--- src/rtl/rf_free_sequencer_if.sv ---
// Bundle of allocation, writeback, flush and free signals shared by the free
// sequencer and whatever drives it.
interface rf_free_sequencer_if #(
  parameter int name_width = 2
);
  logic                  ALLOC_E;
  logic [name_width-1:0] ALLOC_NAME;
  logic                  DONE_E_1;
  logic [name_width-1:0] DONE_NAME_1;
  logic                  DONE_E_2;
  logic [name_width-1:0] DONE_NAME_2;
  logic                  FLUSH_E;
  logic [name_width-1:0] FLUSH_NAME;
  logic [name_width-1:0] W_F;
  logic                  WFE;
  logic                  F_READY;
  logic [name_width:0]   COUNT;
  logic                  EMPTY;
  logic                  FULL;
  logic                  ERR;

  modport master (
    output ALLOC_E, ALLOC_NAME, DONE_E_1, DONE_NAME_1, DONE_E_2, DONE_NAME_2,
           FLUSH_E, FLUSH_NAME, F_READY,
    input  W_F, WFE, COUNT, EMPTY, FULL, ERR
  );

  modport slave (
    input  ALLOC_E, ALLOC_NAME, DONE_E_1, DONE_NAME_1, DONE_E_2, DONE_NAME_2,
           FLUSH_E, FLUSH_NAME, F_READY,
    output W_F, WFE, COUNT, EMPTY, FULL, ERR
  );
endinterface

--- src/rtl/rf_free_sequencer.sv ---
// In-order free sequencer for register-file write-queue names: tracks
// allocation order, writeback completion and flushes, then offers the oldest
// completed name for freeing.
module rf_free_sequencer #(
  parameter int name_width = 2,
  parameter int numNames   = 2**name_width
) (
  input  logic                 CLK,
  input  logic                 RST,
  rf_free_sequencer_if.slave   bus
);

  localparam logic [name_width:0] NUM_NAMES_W = (name_width+1)'(numNames);

  logic [name_width-1:0] head_q, head_d, tail_q, tail_d;
  logic [name_width:0]   count_q, count_d;
  logic [numNames-1:0]   valid_q, valid_d, done_q, done_d;
  logic                  err_q, err_d;

  logic                  empty, full, wfe_int, free_fire;
  logic                  flush_ok, alloc_fire, alloc_err;
  logic                  done_ok_1, done_ok_2;
  logic [name_width-1:0] flush_off;
  logic [numNames-1:0]   squash;

  assign empty     = (count_q == '0);
  assign full      = (count_q == NUM_NAMES_W);
  // Reset masks the free request so nothing is freed on the reset edge.
  assign wfe_int   = !RST && !empty && done_q[head_q];
  assign free_fire = wfe_int && bus.F_READY;

  assign flush_ok   = bus.FLUSH_E && valid_q[bus.FLUSH_NAME];
  assign flush_off  = bus.FLUSH_NAME - head_q;
  assign alloc_fire = bus.ALLOC_E && !flush_ok && !full && (bus.ALLOC_NAME == tail_q);
  assign alloc_err  = bus.ALLOC_E && !flush_ok && (full || (bus.ALLOC_NAME != tail_q));
  assign done_ok_1  = bus.DONE_E_1 && valid_q[bus.DONE_NAME_1];
  assign done_ok_2  = bus.DONE_E_2 && valid_q[bus.DONE_NAME_2];

  // Age of a name is its distance from head; anything older-than-tail and
  // farther than the flush name is squashed.
  generate
    for (genvar gi = 0; gi < numNames; gi++) begin : g_squash
      assign squash[gi] = valid_q[gi] && ((name_width'(gi) - head_q) > flush_off);
    end
  endgenerate

  always_comb begin
    head_d  = head_q;
    tail_d  = tail_q;
    count_d = count_q;
    valid_d = valid_q;
    done_d  = done_q;
    err_d   = err_q;

    if (done_ok_1) done_d[bus.DONE_NAME_1] = 1'b1;
    if (done_ok_2) done_d[bus.DONE_NAME_2] = 1'b1;

    if (flush_ok) begin
      valid_d = valid_d & ~squash;
      done_d  = done_d & ~squash;
      tail_d  = bus.FLUSH_NAME + 1'b1;
      count_d = {1'b0, flush_off} + (name_width+1)'(1) - (name_width+1)'(free_fire);
    end else begin
      count_d = count_q + (name_width+1)'(alloc_fire) - (name_width+1)'(free_fire);
    end

    if (free_fire) begin
      valid_d[head_q] = 1'b0;
      done_d[head_q]  = 1'b0;
      head_d          = head_q + 1'b1;
    end

    if (alloc_fire) begin
      valid_d[tail_q] = 1'b1;
      done_d[tail_q]  = 1'b0;
      tail_d          = tail_q + 1'b1;
    end

    if (alloc_err
        || (bus.DONE_E_1 && !valid_q[bus.DONE_NAME_1])
        || (bus.DONE_E_2 && !valid_q[bus.DONE_NAME_2])
        || (bus.FLUSH_E && !valid_q[bus.FLUSH_NAME])) begin
      err_d = 1'b1;
    end
  end

  always_ff @(posedge CLK) begin
    if (RST) begin
      head_q  <= '0;
      tail_q  <= '0;
      count_q <= '0;
      valid_q <= '0;
      done_q  <= '0;
      err_q   <= 1'b0;
    end else begin
      head_q  <= head_d;
      tail_q  <= tail_d;
      count_q <= count_d;
      valid_q <= valid_d;
      done_q  <= done_d;
      err_q   <= err_d;
    end
  end

  assign bus.W_F   = RST ? '0 : head_q;
  assign bus.WFE   = wfe_int;
  assign bus.COUNT = RST ? '0 : count_q;
  assign bus.EMPTY = RST || empty;
  assign bus.FULL  = !RST && full;
  assign bus.ERR   = !RST && err_q;

endmodule

--- src/flat_wrapper.sv ---
// flat-port wrapper written by rule: the top's interface ports become plain ports
module rf_free_sequencer_flat 
#(
  parameter int name_width = 2,
  parameter int numNames   = 2**name_width
)
  (CLK, RST, bus_ALLOC_E, bus_ALLOC_NAME, bus_DONE_E_1, bus_DONE_NAME_1, bus_DONE_E_2, bus_DONE_NAME_2, bus_FLUSH_E, bus_FLUSH_NAME, bus_F_READY, bus_W_F, bus_WFE, bus_COUNT, bus_EMPTY, bus_FULL, bus_ERR);
  rf_free_sequencer_if #(.name_width(name_width)) bus_i ();
  input  logic CLK;
  input  logic RST;
  input wire logic [$bits(bus_i.ALLOC_E)-1:0] bus_ALLOC_E;
  input wire logic [$bits(bus_i.ALLOC_NAME)-1:0] bus_ALLOC_NAME;
  input wire logic [$bits(bus_i.DONE_E_1)-1:0] bus_DONE_E_1;
  input wire logic [$bits(bus_i.DONE_NAME_1)-1:0] bus_DONE_NAME_1;
  input wire logic [$bits(bus_i.DONE_E_2)-1:0] bus_DONE_E_2;
  input wire logic [$bits(bus_i.DONE_NAME_2)-1:0] bus_DONE_NAME_2;
  input wire logic [$bits(bus_i.FLUSH_E)-1:0] bus_FLUSH_E;
  input wire logic [$bits(bus_i.FLUSH_NAME)-1:0] bus_FLUSH_NAME;
  input wire logic [$bits(bus_i.F_READY)-1:0] bus_F_READY;
  output wire logic [$bits(bus_i.W_F)-1:0] bus_W_F;
  output wire logic [$bits(bus_i.WFE)-1:0] bus_WFE;
  output wire logic [$bits(bus_i.COUNT)-1:0] bus_COUNT;
  output wire logic [$bits(bus_i.EMPTY)-1:0] bus_EMPTY;
  output wire logic [$bits(bus_i.FULL)-1:0] bus_FULL;
  output wire logic [$bits(bus_i.ERR)-1:0] bus_ERR;
  assign bus_i.ALLOC_E = bus_ALLOC_E;
  assign bus_i.ALLOC_NAME = bus_ALLOC_NAME;
  assign bus_i.DONE_E_1 = bus_DONE_E_1;
  assign bus_i.DONE_NAME_1 = bus_DONE_NAME_1;
  assign bus_i.DONE_E_2 = bus_DONE_E_2;
  assign bus_i.DONE_NAME_2 = bus_DONE_NAME_2;
  assign bus_i.FLUSH_E = bus_FLUSH_E;
  assign bus_i.FLUSH_NAME = bus_FLUSH_NAME;
  assign bus_i.F_READY = bus_F_READY;
  assign bus_W_F = bus_i.W_F;
  assign bus_WFE = bus_i.WFE;
  assign bus_COUNT = bus_i.COUNT;
  assign bus_EMPTY = bus_i.EMPTY;
  assign bus_FULL = bus_i.FULL;
  assign bus_ERR = bus_i.ERR;
  rf_free_sequencer #(.name_width(name_width), .numNames(numNames)) u_core (.CLK(CLK), .RST(RST), .bus(bus_i));
endmodule
--- config.mk ---
export PLATFORM = ihp-sg13g2
export DESIGN_NAME = rf_free_sequencer_flat
export DESIGN_NICKNAME = d
export VERILOG_FILES = /design/src/rtl/rf_free_sequencer_if.sv /design/src/rtl/rf_free_sequencer.sv /design/src/flat_wrapper.sv
export SDC_FILE = /design/constraint.sdc
export NUM_CORES = 1
export LEC_CHECK = 0
export ABC_AREA = 1
export CAP_MARGIN = 20
export CORE_UTILIZATION = 62
export DETAILED_ROUTE_END_ITERATION = 10
export DONT_BUFFER_PORTS = 1
export GPL_ROUTABILITY_DRIVEN = 0
export PLACE_DENSITY_LB_ADDON = 0.3
export SLEW_MARGIN = 40
export SYNTH_ARGS = -nofsm -noshare
export SYNTH_HDL_FRONTEND = slang
export SYNTH_SLANG_ARGS = --single-unit
--- constraint.sdc ---
create_clock -name CLK -period 2.7 [get_ports CLK]
set_input_delay 0.27 -clock CLK [delete_from_list [all_inputs] [get_ports CLK]]
set_output_delay 0.27 -clock CLK [all_outputs]
set_load 0.02 [all_outputs]
==> flow_summary.ini, run 1 <==
[routing]
firstDrtPassIters = 4
antenna_left = 0
viasPerCell = 6.14
remaining_drc_errors = 0
wirelength_um = 5020
via_count = 1412
drt_iter0_markers = 114
wl_per_cell_um = 21.8

[timing]
timing.final.crit_period_ns = 1.62
final_max_slew_viol_count = 0
fin_setup_tns_ns = 0
fin_ws_ns = 1.08
worst_pin_slew_ns = 0.291
finalCritPeriodShare_pct = 60.0
drv_fanout = 0
setup_viol = 0
slew_headroom_pct = 88.4
skew_ns = 0.00667
report.final.hold_viol_count = 0
rsz0062_at_grt = false
clock.fmax_mhz = 617

[pwr]
cellLeakagePower_nw = 81.5
power_mw = 0.506
peakVddDrop_mv = 1.82
pwr_density_cell_nw_per_um2 = 193

[setup_path]
r2r-end = u_core.count_q[2]
cp.arrival_ns = 1.69
ff2ff_path_depth = 15
r2r_start = u_core.head_q[0]
reg2reg_slack_ns = 1.08
startpoint_type = register
end_kind = register
path_max_fanout = 8
critPathKind = reg2reg
cp.required_ns = 2.77

[cts]
clock-sinks = 16
clkSlewWorstSetupHoldPaths_ns = 0.05
cts_tree = built
cts_root_buf = buf_2
htree_levels = 2
ctsHoldBuffers = 0
cts_buffer_depth = 2
ctsResizeCount = 0
worstSkewPairLatency_ns = 0.19
cts_setup_buffers = 0
cts_buffers = 5

[yosys]
synth_common_cells = inv_1 (33), nand2_1 (31), nor2_1 (23)
yosysMostFrequentCell = inv_1
ys.flop_type = dfrbpq_1
synth_seq_area_share_pct = 30.9
synthesis.area_um2 = 2530
ys_top_cells_by_area = dfrbpq_1 (31%), nand2_1 (8.9%), inv_1 (7.1%)
netlist_instances = 211
ys_ff_latch = 16
avgSynthCellArea_um2 = 12.0
yosys.area.top_type = dfrbpq_1
ys_warn_count = 1
ys_types = 28
yosysTopAreaCellShare_pct = 30.9

[cells_and_area]
fin_area_um2 = 2620
seq_area_um2 = 784
nNetsFinal = 247
area_growth_pct = 3.37
drive_above_1_share_pct = 10.4
diodes = 0
multi_input_area_um2 = 1420
fillCellCount = 217

[die]
core_region_area_um2 = 3830
die_w_um = 98.9
fp-row-count = 16
dieArea_um2 = 9780
num_io_pins = 24
taps = 0
initial_core_util_pct = 66.1
fp.dieH_um = 98.9

[placed_design]
dp.final_hpwl_um = 4160
postPlaceCellArea_um2 = 2570
post-place-ws_ns = 1.13
port_buffers = 0

[worst_hold_path]
whs_endpoint = u_core.valid_q[0]
hold_path_class = in2reg
hp-start = RST
min_path_cells = 1

[global_routing]
grt_max_degree = 15
grt_first_pass_wirelength_um = 8210
grt_overflow_total = 0
gr-usage-all-layers_pct = 7.86
grt_pass1_vias = 1333
antenna_found_initial = 0

[run]
maxCapViolCount = 0

[run_status]
status = finished clean
## registers in the layout, summed over array words and instances, names as in the netlist
| name | cells |
|---|---|
| u_core.count_q | 3 |
| u_core.head_q | 2 |
| u_core.done_q | 4 |
| u_core.valid_q | 4 |
| u_core.tail_q | 2 |
| u_core.err_q | 1 |
## cell families after synthesis
group | Yosys count | synth area share [%]
other | 1 | 0.287
AO/OA/AOI/OAI | 35 | 13.7
XOR/XNOR | 8 | 4.58
buffers and inverters | 41 | 12.7
AND/OR/NAND/NOR | 109 | 37.0
multiplexers | 1 | 0.788
flip-flops | 16 | 30.9
## per-stage QoR
| step | util (%) | hold slack, ns | cells |
|---|---|---|---|
| after floorplan | - | 0.278 | 226 |
| after CTS | 68.3 | 0.128 | 230 |
| after global placement | 67.1 | 0.295 | 225 |
| after detailed placement | 67.1 | 0.294 | 225 |
| final | 68.3 | 0.130 | 230 |
| after global routing | 68.3 | 0.115 | 230 |
## layer usage
layer	track usage, %	vias to the layer above	wire (um)
Metal5	0	-	21
Metal4	0.359	2	425
Metal3	10.8	78	1980
Metal2	21.8	621	2600
Metal1	-	711	-
## how the worst max path moves through the flow
stage | slack (ns) | endpoint | from | cells past startpoint
2_1_floorplan | 1.46 | u_core.count_q[2] | u_core.head_q[1] | 13
3_3_place_gp | 1.16 | u_core.count_q[2] | u_core.head_q[1] | 15
3_5_place_dp | 1.13 | u_core.count_q[2] | u_core.head_q[1] | 14
4_1_cts | 1.10 | u_core.count_q[2] | u_core.head_q[0] | 15
5_1_grt | 0.92 | u_core.count_q[2] | u_core.head_q[0] | 15
6_report | 1.08 | u_core.count_q[2] | u_core.head_q[0] | 15
## power by group
group / switching [mW] / internal (mW)
registers: 0.00763 / 0.334
clock network: 0.0545 / 0.0367
logic: 0.0450 / 0.0278
total: 0.107 / 0.398
## worst max-delay path, stage by stage, from the launching register on
cell	delay [ns]
dfrbpq_1	0.19
buf_1	0.23
nand3_1	0.17
inv_1	0.06
nor2_1	0.04
nand2_1	0.05
nand3_1	0.25
nand2_2	0.08
nand2_2	0.07
nor2b_2	0.09
nand2_2	0.08
nand2_2	0.04
nand2_2	0.04
nand2_1	0.03
nor2b_1	0.03
nor2b_1	0.05
## placed cells by master, fill, tap and decap left out, drive strengths merged, types with 4 or more instances in the layout
| cell | Yosys | layout |
|---|---|---|
| a21oi | 16 | 16 |
| a221oi | 4 | 4 |
| buf | 4 | 8 |
| dfrbpq | 16 | 16 |
| inv | 37 | 37 |
| nand2 | 37 | 37 |
| nand3 | 19 | 19 |
| nor2 | 27 | 27 |
| nor2b | 10 | 10 |
| nor3 | 10 | 10 |
| o21ai | 13 | 13 |
| tiehi | 1 | 16 |
| xnor2 | 6 | 6 |
## area by class of cell
| class | instances | share of cell area (%) |
|---|---|---|
| Sequential cell | 16 | 29.9 |
| Tie cell | 16 | 4.44 |
| Timing Repair Buffer | 3 | 0.832 |
| Clock buffer | 5 | 1.73 |
| Inverter | 37 | 8.80 |
| Multi-Input combinational cell | 153 | 54.3 |
Note: power is estimated with default switching activity, not from simulation.
==> run 2: changes to the inputs <==
Settings changed: CORE_UTILIZATION 62 to 57.
Clock period 2.7 ns to 1.37 ns, I/O delays scaled along.
==> flow_summary.ini, run 2 (synthesized netlist as in run 1, its figures left out) <==
[setup_path]
cp.required_ns = 1.44
r2r_start = u_core.head_q[0]
path_max_fanout = 7
cp.arrival_ns = 1.34
end_kind = register
startpoint_type = register
critPathKind = reg2reg
ff2ff_path_depth = 11
reg2reg_slack_ns = 0.1
r2r-end = u_core.valid_q[3]

[routing]
wirelength_um = 4840
firstDrtPassIters = 4
top_layer_used = Metal4
wl_per_cell_um = 20.2
via_count = 1369
route.metal3.wl_um = 2020
antenna_left = 0
viasPerCell = 5.73
drt_iter0_markers = 65
wl_metal4_um = 149
wl_metal2_um = 2670
remaining_drc_errors = 0

[timing]
report.final.hold_viol_count = 0
skew_ns = 0.00612
rsz0062_at_grt = true
hold_ws_ns = 0.0617
setup_viol = 0
worst_pin_slew_ns = 0.215
clock.fmax_mhz = 785
slew_headroom_pct = 91.4
final_max_slew_viol_count = 0
timing.final.crit_period_ns = 1.27
fin_ws_ns = 0.0958
drv_fanout = 0
finalCritPeriodShare_pct = 93.0

[cells_and_area]
nNetsFinal = 256
mostFrequentLayoutCells = inv_1 (33), nand2_1 (31), nor2_1 (22), nand3_1 (19)
final_util_pct = 63.5
drive_above_1_share_pct = 11.7
fillCellCount = 255
final_common_cell = inv_1
reg_top3 = u_core.done_q: 4 flops, u_core.valid_q: 4 flops, u_core.count_q: 3 flops
area_growth_pct = 6.66
diodes = 0

[global_routing]
grt_max_degree = 9
grt_pass1_vias = 1335
grt_overflow_total = 0
gr-usage-all-layers_pct = 6.80
antenna_found_initial = 0
grt_first_pass_wirelength_um = 7720

[pwr]
cellLeakagePower_nw = 101
pwr_density_cell_nw_per_um2 = 371
peakVddDrop_mv = 2.65

[die]
core_region_area_um2 = 4260
die_w_um = 102
taps = 0
num_io_pins = 24
fp.dieH_um = 102
dieArea_um2 = 10300
fp-row-count = 17
initial_core_util_pct = 59.5

[cts]
clock-sinks = 16
cts_root_buf = buf_2
cts_tree = built
clkSlewWorstSetupHoldPaths_ns = 0.05
htree_levels = 2
cts_buffer_depth = 2
worstSkewPairLatency_ns = 0.19
cts_buffers = 5

[worst_hold_path]
whs_endpoint = u_core.count_q[2]
hold_path_class = in2reg
min_path_cells = 2
hp-start = RST

[run_status]
status = finished clean

[placed_design]
post-place-ws_ns = 0.0590
dp.final_hpwl_um = 3870
port_buffers = 0

[run]
maxCapViolCount = 0
## run 2: cell count changes in the layout (fill, tap and decap cells not counted), sizes merged
cell	before	now
buf	8	16
dlygate4sd3	0	1
## run 2: area by class of cell
cell class	count	area, um^2	area share [%]
clock buffers	5	45.4	1.68
repair buffers	12	96.2	3.56
inverters	37	230	8.53
tie cells	16	116	4.30
flip-flops and latches	16	789	29.2
multi-input cells	153	1420	52.7
## run 2: worst max-delay path: stages, from the launching register on
cell and delay [ns]:
dfrbpq_2 0.26, nand3_1 0.12, inv_1 0.05, nor2_1 0.04
nand2_1 0.05, nand3_1 0.15, buf_1 0.11, nor2_1 0.08
nand2_1 0.08, and2_1 0.10, nand2_1 0.04, a21oi_1 0.06
## run 2: how the worst max path moves through the flow
stage	startpoint	to	slack [ns]	depth (start not counted)
6_report	u_core.head_q[0]	u_core.valid_q[3]	0.1	11
5_1_grt	u_core.head_q[0]	u_core.count_q[1]	-0.02	10
3_5_place_dp	u_core.head_q[0]	u_core.count_q[2]	0.06	13
2_1_floorplan	u_core.head_q[1]	u_core.count_q[2]	0.13	13
3_3_place_gp	u_core.head_q[0]	u_core.count_q[2]	0.10	11
4_1_cts	u_core.head_q[0]	u_core.count_q[2]	0.04	14
## run 2: per-stage QoR
stage	cells	instance area, um^2	total power [mW]	setup TNS [ns]
global placement	228	2590	0.818	0
floorplan	226	2640	0.797	0
finish	239	2700	1.00	0
detailed placement	228	2590	0.821	0
global route	239	2700	1.05	-0.106
CTS	234	2660	1.01	0
## run 2: where the power goes
part	total [mW]	internal, mW	switching, mW
Clock	0.182	0.0722	0.109
Combinational	0.146	0.0584	0.0878
Sequential	0.675	0.659	0.0163
Total	1.00	0.790	0.214
## run 2: layer usage
| layer | track usage (%) | vias up |
|---|---|---|
| Metal1 | - | 729 |
| Metal4 | 0 | 0 |
| Metal2 | 17.9 | 606 |
| Metal3 | 10.3 | 34 |
| Metal5 | 0 | - |
## run 2: repair_timing
| action | in CTS | in global routing |
|---|---|---|
| endpoints found under the setup margin | 0 | 10 |
| resized for setup | 0 | 4 |
| hold endpoints to repair | 8 | 0 |
| hold buffers | 1 | 0 |
| setup buffers | 0 | 5 |
==> run 3: changes to the inputs <==
--- a/constraint.sdc
+++ b/constraint.sdc
@@ -3,2 +3,2 @@
 set_output_delay 0.137 -clock CLK [all_outputs]
-set_load 0.02 [all_outputs]
+set_load 0.1 [all_outputs]
==> flow_summary.ini, run 3 (synthesized netlist as in run 1, its figures left out) <==
[run_status]
status = finished clean

[timing]
clock.fmax_mhz = 750
final_max_slew_viol_count = 0
fin_ws_ns = 0.0369
finalCritPeriodShare_pct = 97.3
skew_ns = 0.00739
timing.final.crit_period_ns = 1.33
report.final.hold_viol_count = 0
setup_viol = 0
drv_fanout = 0
worst_pin_slew_ns = 0.417
rsz0062_at_grt = true
slew_headroom_pct = 83.4

[cells_and_area]
fin_cells = 254
diodes = 0
drive_above_1_share_pct = 15.7
reg_top3 = u_core.done_q: 4 flops, u_core.valid_q: 4 flops, u_core.count_q: 3 flops
final_util_pct = 67.6
final_common_cell = inv_1
mostFrequentLayoutCells = inv_1 (32), nand2_1 (28), nor2_1 (22), nand3_1 (19), buf_1 (19)
fillCellCount = 250
nNetsFinal = 269
fin_area_um2 = 2880
area_growth_pct = 13.7

[global_routing]
grt_max_degree = 15
gr-usage-all-layers_pct = 7.01
grt_overflow_total = 0
antenna_found_initial = 0
grt_first_pass_wirelength_um = 8010
grt_pass1_vias = 1385

[setup_path]
path_max_fanout = 8
crit_slowest_cell = dfrbpq_2
cp.arrival_ns = 1.40
cp.required_ns = 1.44
startpoint = u_core.head_q[1]
ff2ff_path_depth = 13
r2r_start = u_core.head_q[1]
startpoint_type = register
timing.critical_path.slowest_cell_delay_ns = 0.26
critPathMostFrequentCell = nand2_2
cp_cell_sequence = buf_1 -> nand3_1 -> nand2_1 -> nor2_1 -> nor2b_2 -> nand3_1 -> xnor2_1 -> nand2_2 -> nand2_2 -> nand2_2 -> nand2_2 -> nor2b_1 -> nor2b_1
end_kind = register
reg2reg_slack_ns = 0.04
critPathKind = reg2reg
r2r-end = u_core.count_q[2]
setup.worst_path.end = u_core.count_q[2]

[cts]
cts_buffer_depth = 2
cts_tree = built
cts_root_buf = buf_2
htree_levels = 2
cts_buffers = 5
clock-sinks = 16
clkSlewWorstSetupHoldPaths_ns = 0.06
worstSkewPairLatency_ns = 0.19

[worst_hold_path]
hp-start = RST
hold_path_class = in2reg

[pwr]
peakVddDrop_mv = 4.38
cellLeakagePower_nw = 92.7
power_mw = 1.06
pwr_density_cell_nw_per_um2 = 370

[die]
fp.dieH_um = 102
core_region_area_um2 = 4260
dieArea_um2 = 10300
die_w_um = 102
taps = 0
fp-row-count = 17
num_io_pins = 24
initial_core_util_pct = 59.5

[routing]
drt_iter0_markers = 132
firstDrtPassIters = 4
via_count = 1437
remaining_drc_errors = 0
wl_per_cell_um = 20.3
viasPerCell = 5.66
wirelength_um = 5160
antenna_left = 0

[run]
maxCapViolCount = 0

[placed_design]
dp.final_hpwl_um = 3990
dp.cells = 235
port_buffers = 0
postPlaceCellArea_um2 = 2660
post-place-ws_ns = 0.0215
==> run 3: how the worst min path moves through the flow <==
stage / cells after the start / to
floorplan: 1 / u_core.valid_q[3]
global placement: 1 / u_core.valid_q[0]
detailed placement: 1 / u_core.head_q[0]
CTS: 1 / u_core.head_q[0]
global route: 3 / u_core.tail_q[0]
finish: 3 / u_core.tail_q[0]
==> run 3: metrics by stage <==
step           hold slack (ns)  TNS [ns]
2_1_floorplan            0.190    -0.279
3_3_place_gp             0.201         0
3_5_place_dp             0.204         0
4_1_cts                0.00222         0
5_1_grt                 0.0322    -0.102
6_report                0.0631         0
==> run 3: what timing repair did <==
item	4_1_cts	5_1_grt
setup buffers	0	11
hold buffers	0	1
endpoints found under the hold margin	0	8
endpoints found under the setup margin	0	9
gates resized for setup	0	12
==> run 3: final cells by class <==
| cell class | count | area [um^2] | share of cell area [%] |
|---|---|---|---|
| tie cells | 16 | 116 | 4.03 |
| clock buffers | 7 | 59.9 | 2.08 |
| repair buffers | 25 | 232 | 8.07 |
| multi-input cells | 153 | 1450 | 50.3 |
| inverters | 37 | 236 | 8.19 |
| flip-flops and latches | 16 | 787 | 27.3 |
==> run 3: power by group <==
part           switching [mW]  internal, mW
clock                   0.111        0.0887
combinational           0.128        0.0637
sequential             0.0147         0.658
total                   0.254         0.810
==> run 3: worst max-delay path: cells and delay by family (launching register included) <==
kind	cells	cell delay, ns
AND/OR/NAND/NOR	11	0.66
flip-flops	1	0.26
XOR/XNOR	1	0.17
buffers and inverters	1	0.10
==> run 3: routing by layer <==
metal | global-route usage (%) | vias to the layer above | wire length, um
Metal1 | - | 760 | -
Metal5 | 0 | - | 31
Metal2 | 19.2 | 624 | 2840
Metal3 | 9.67 | 50 | 2010
Metal4 | 0.611 | 3 | 271
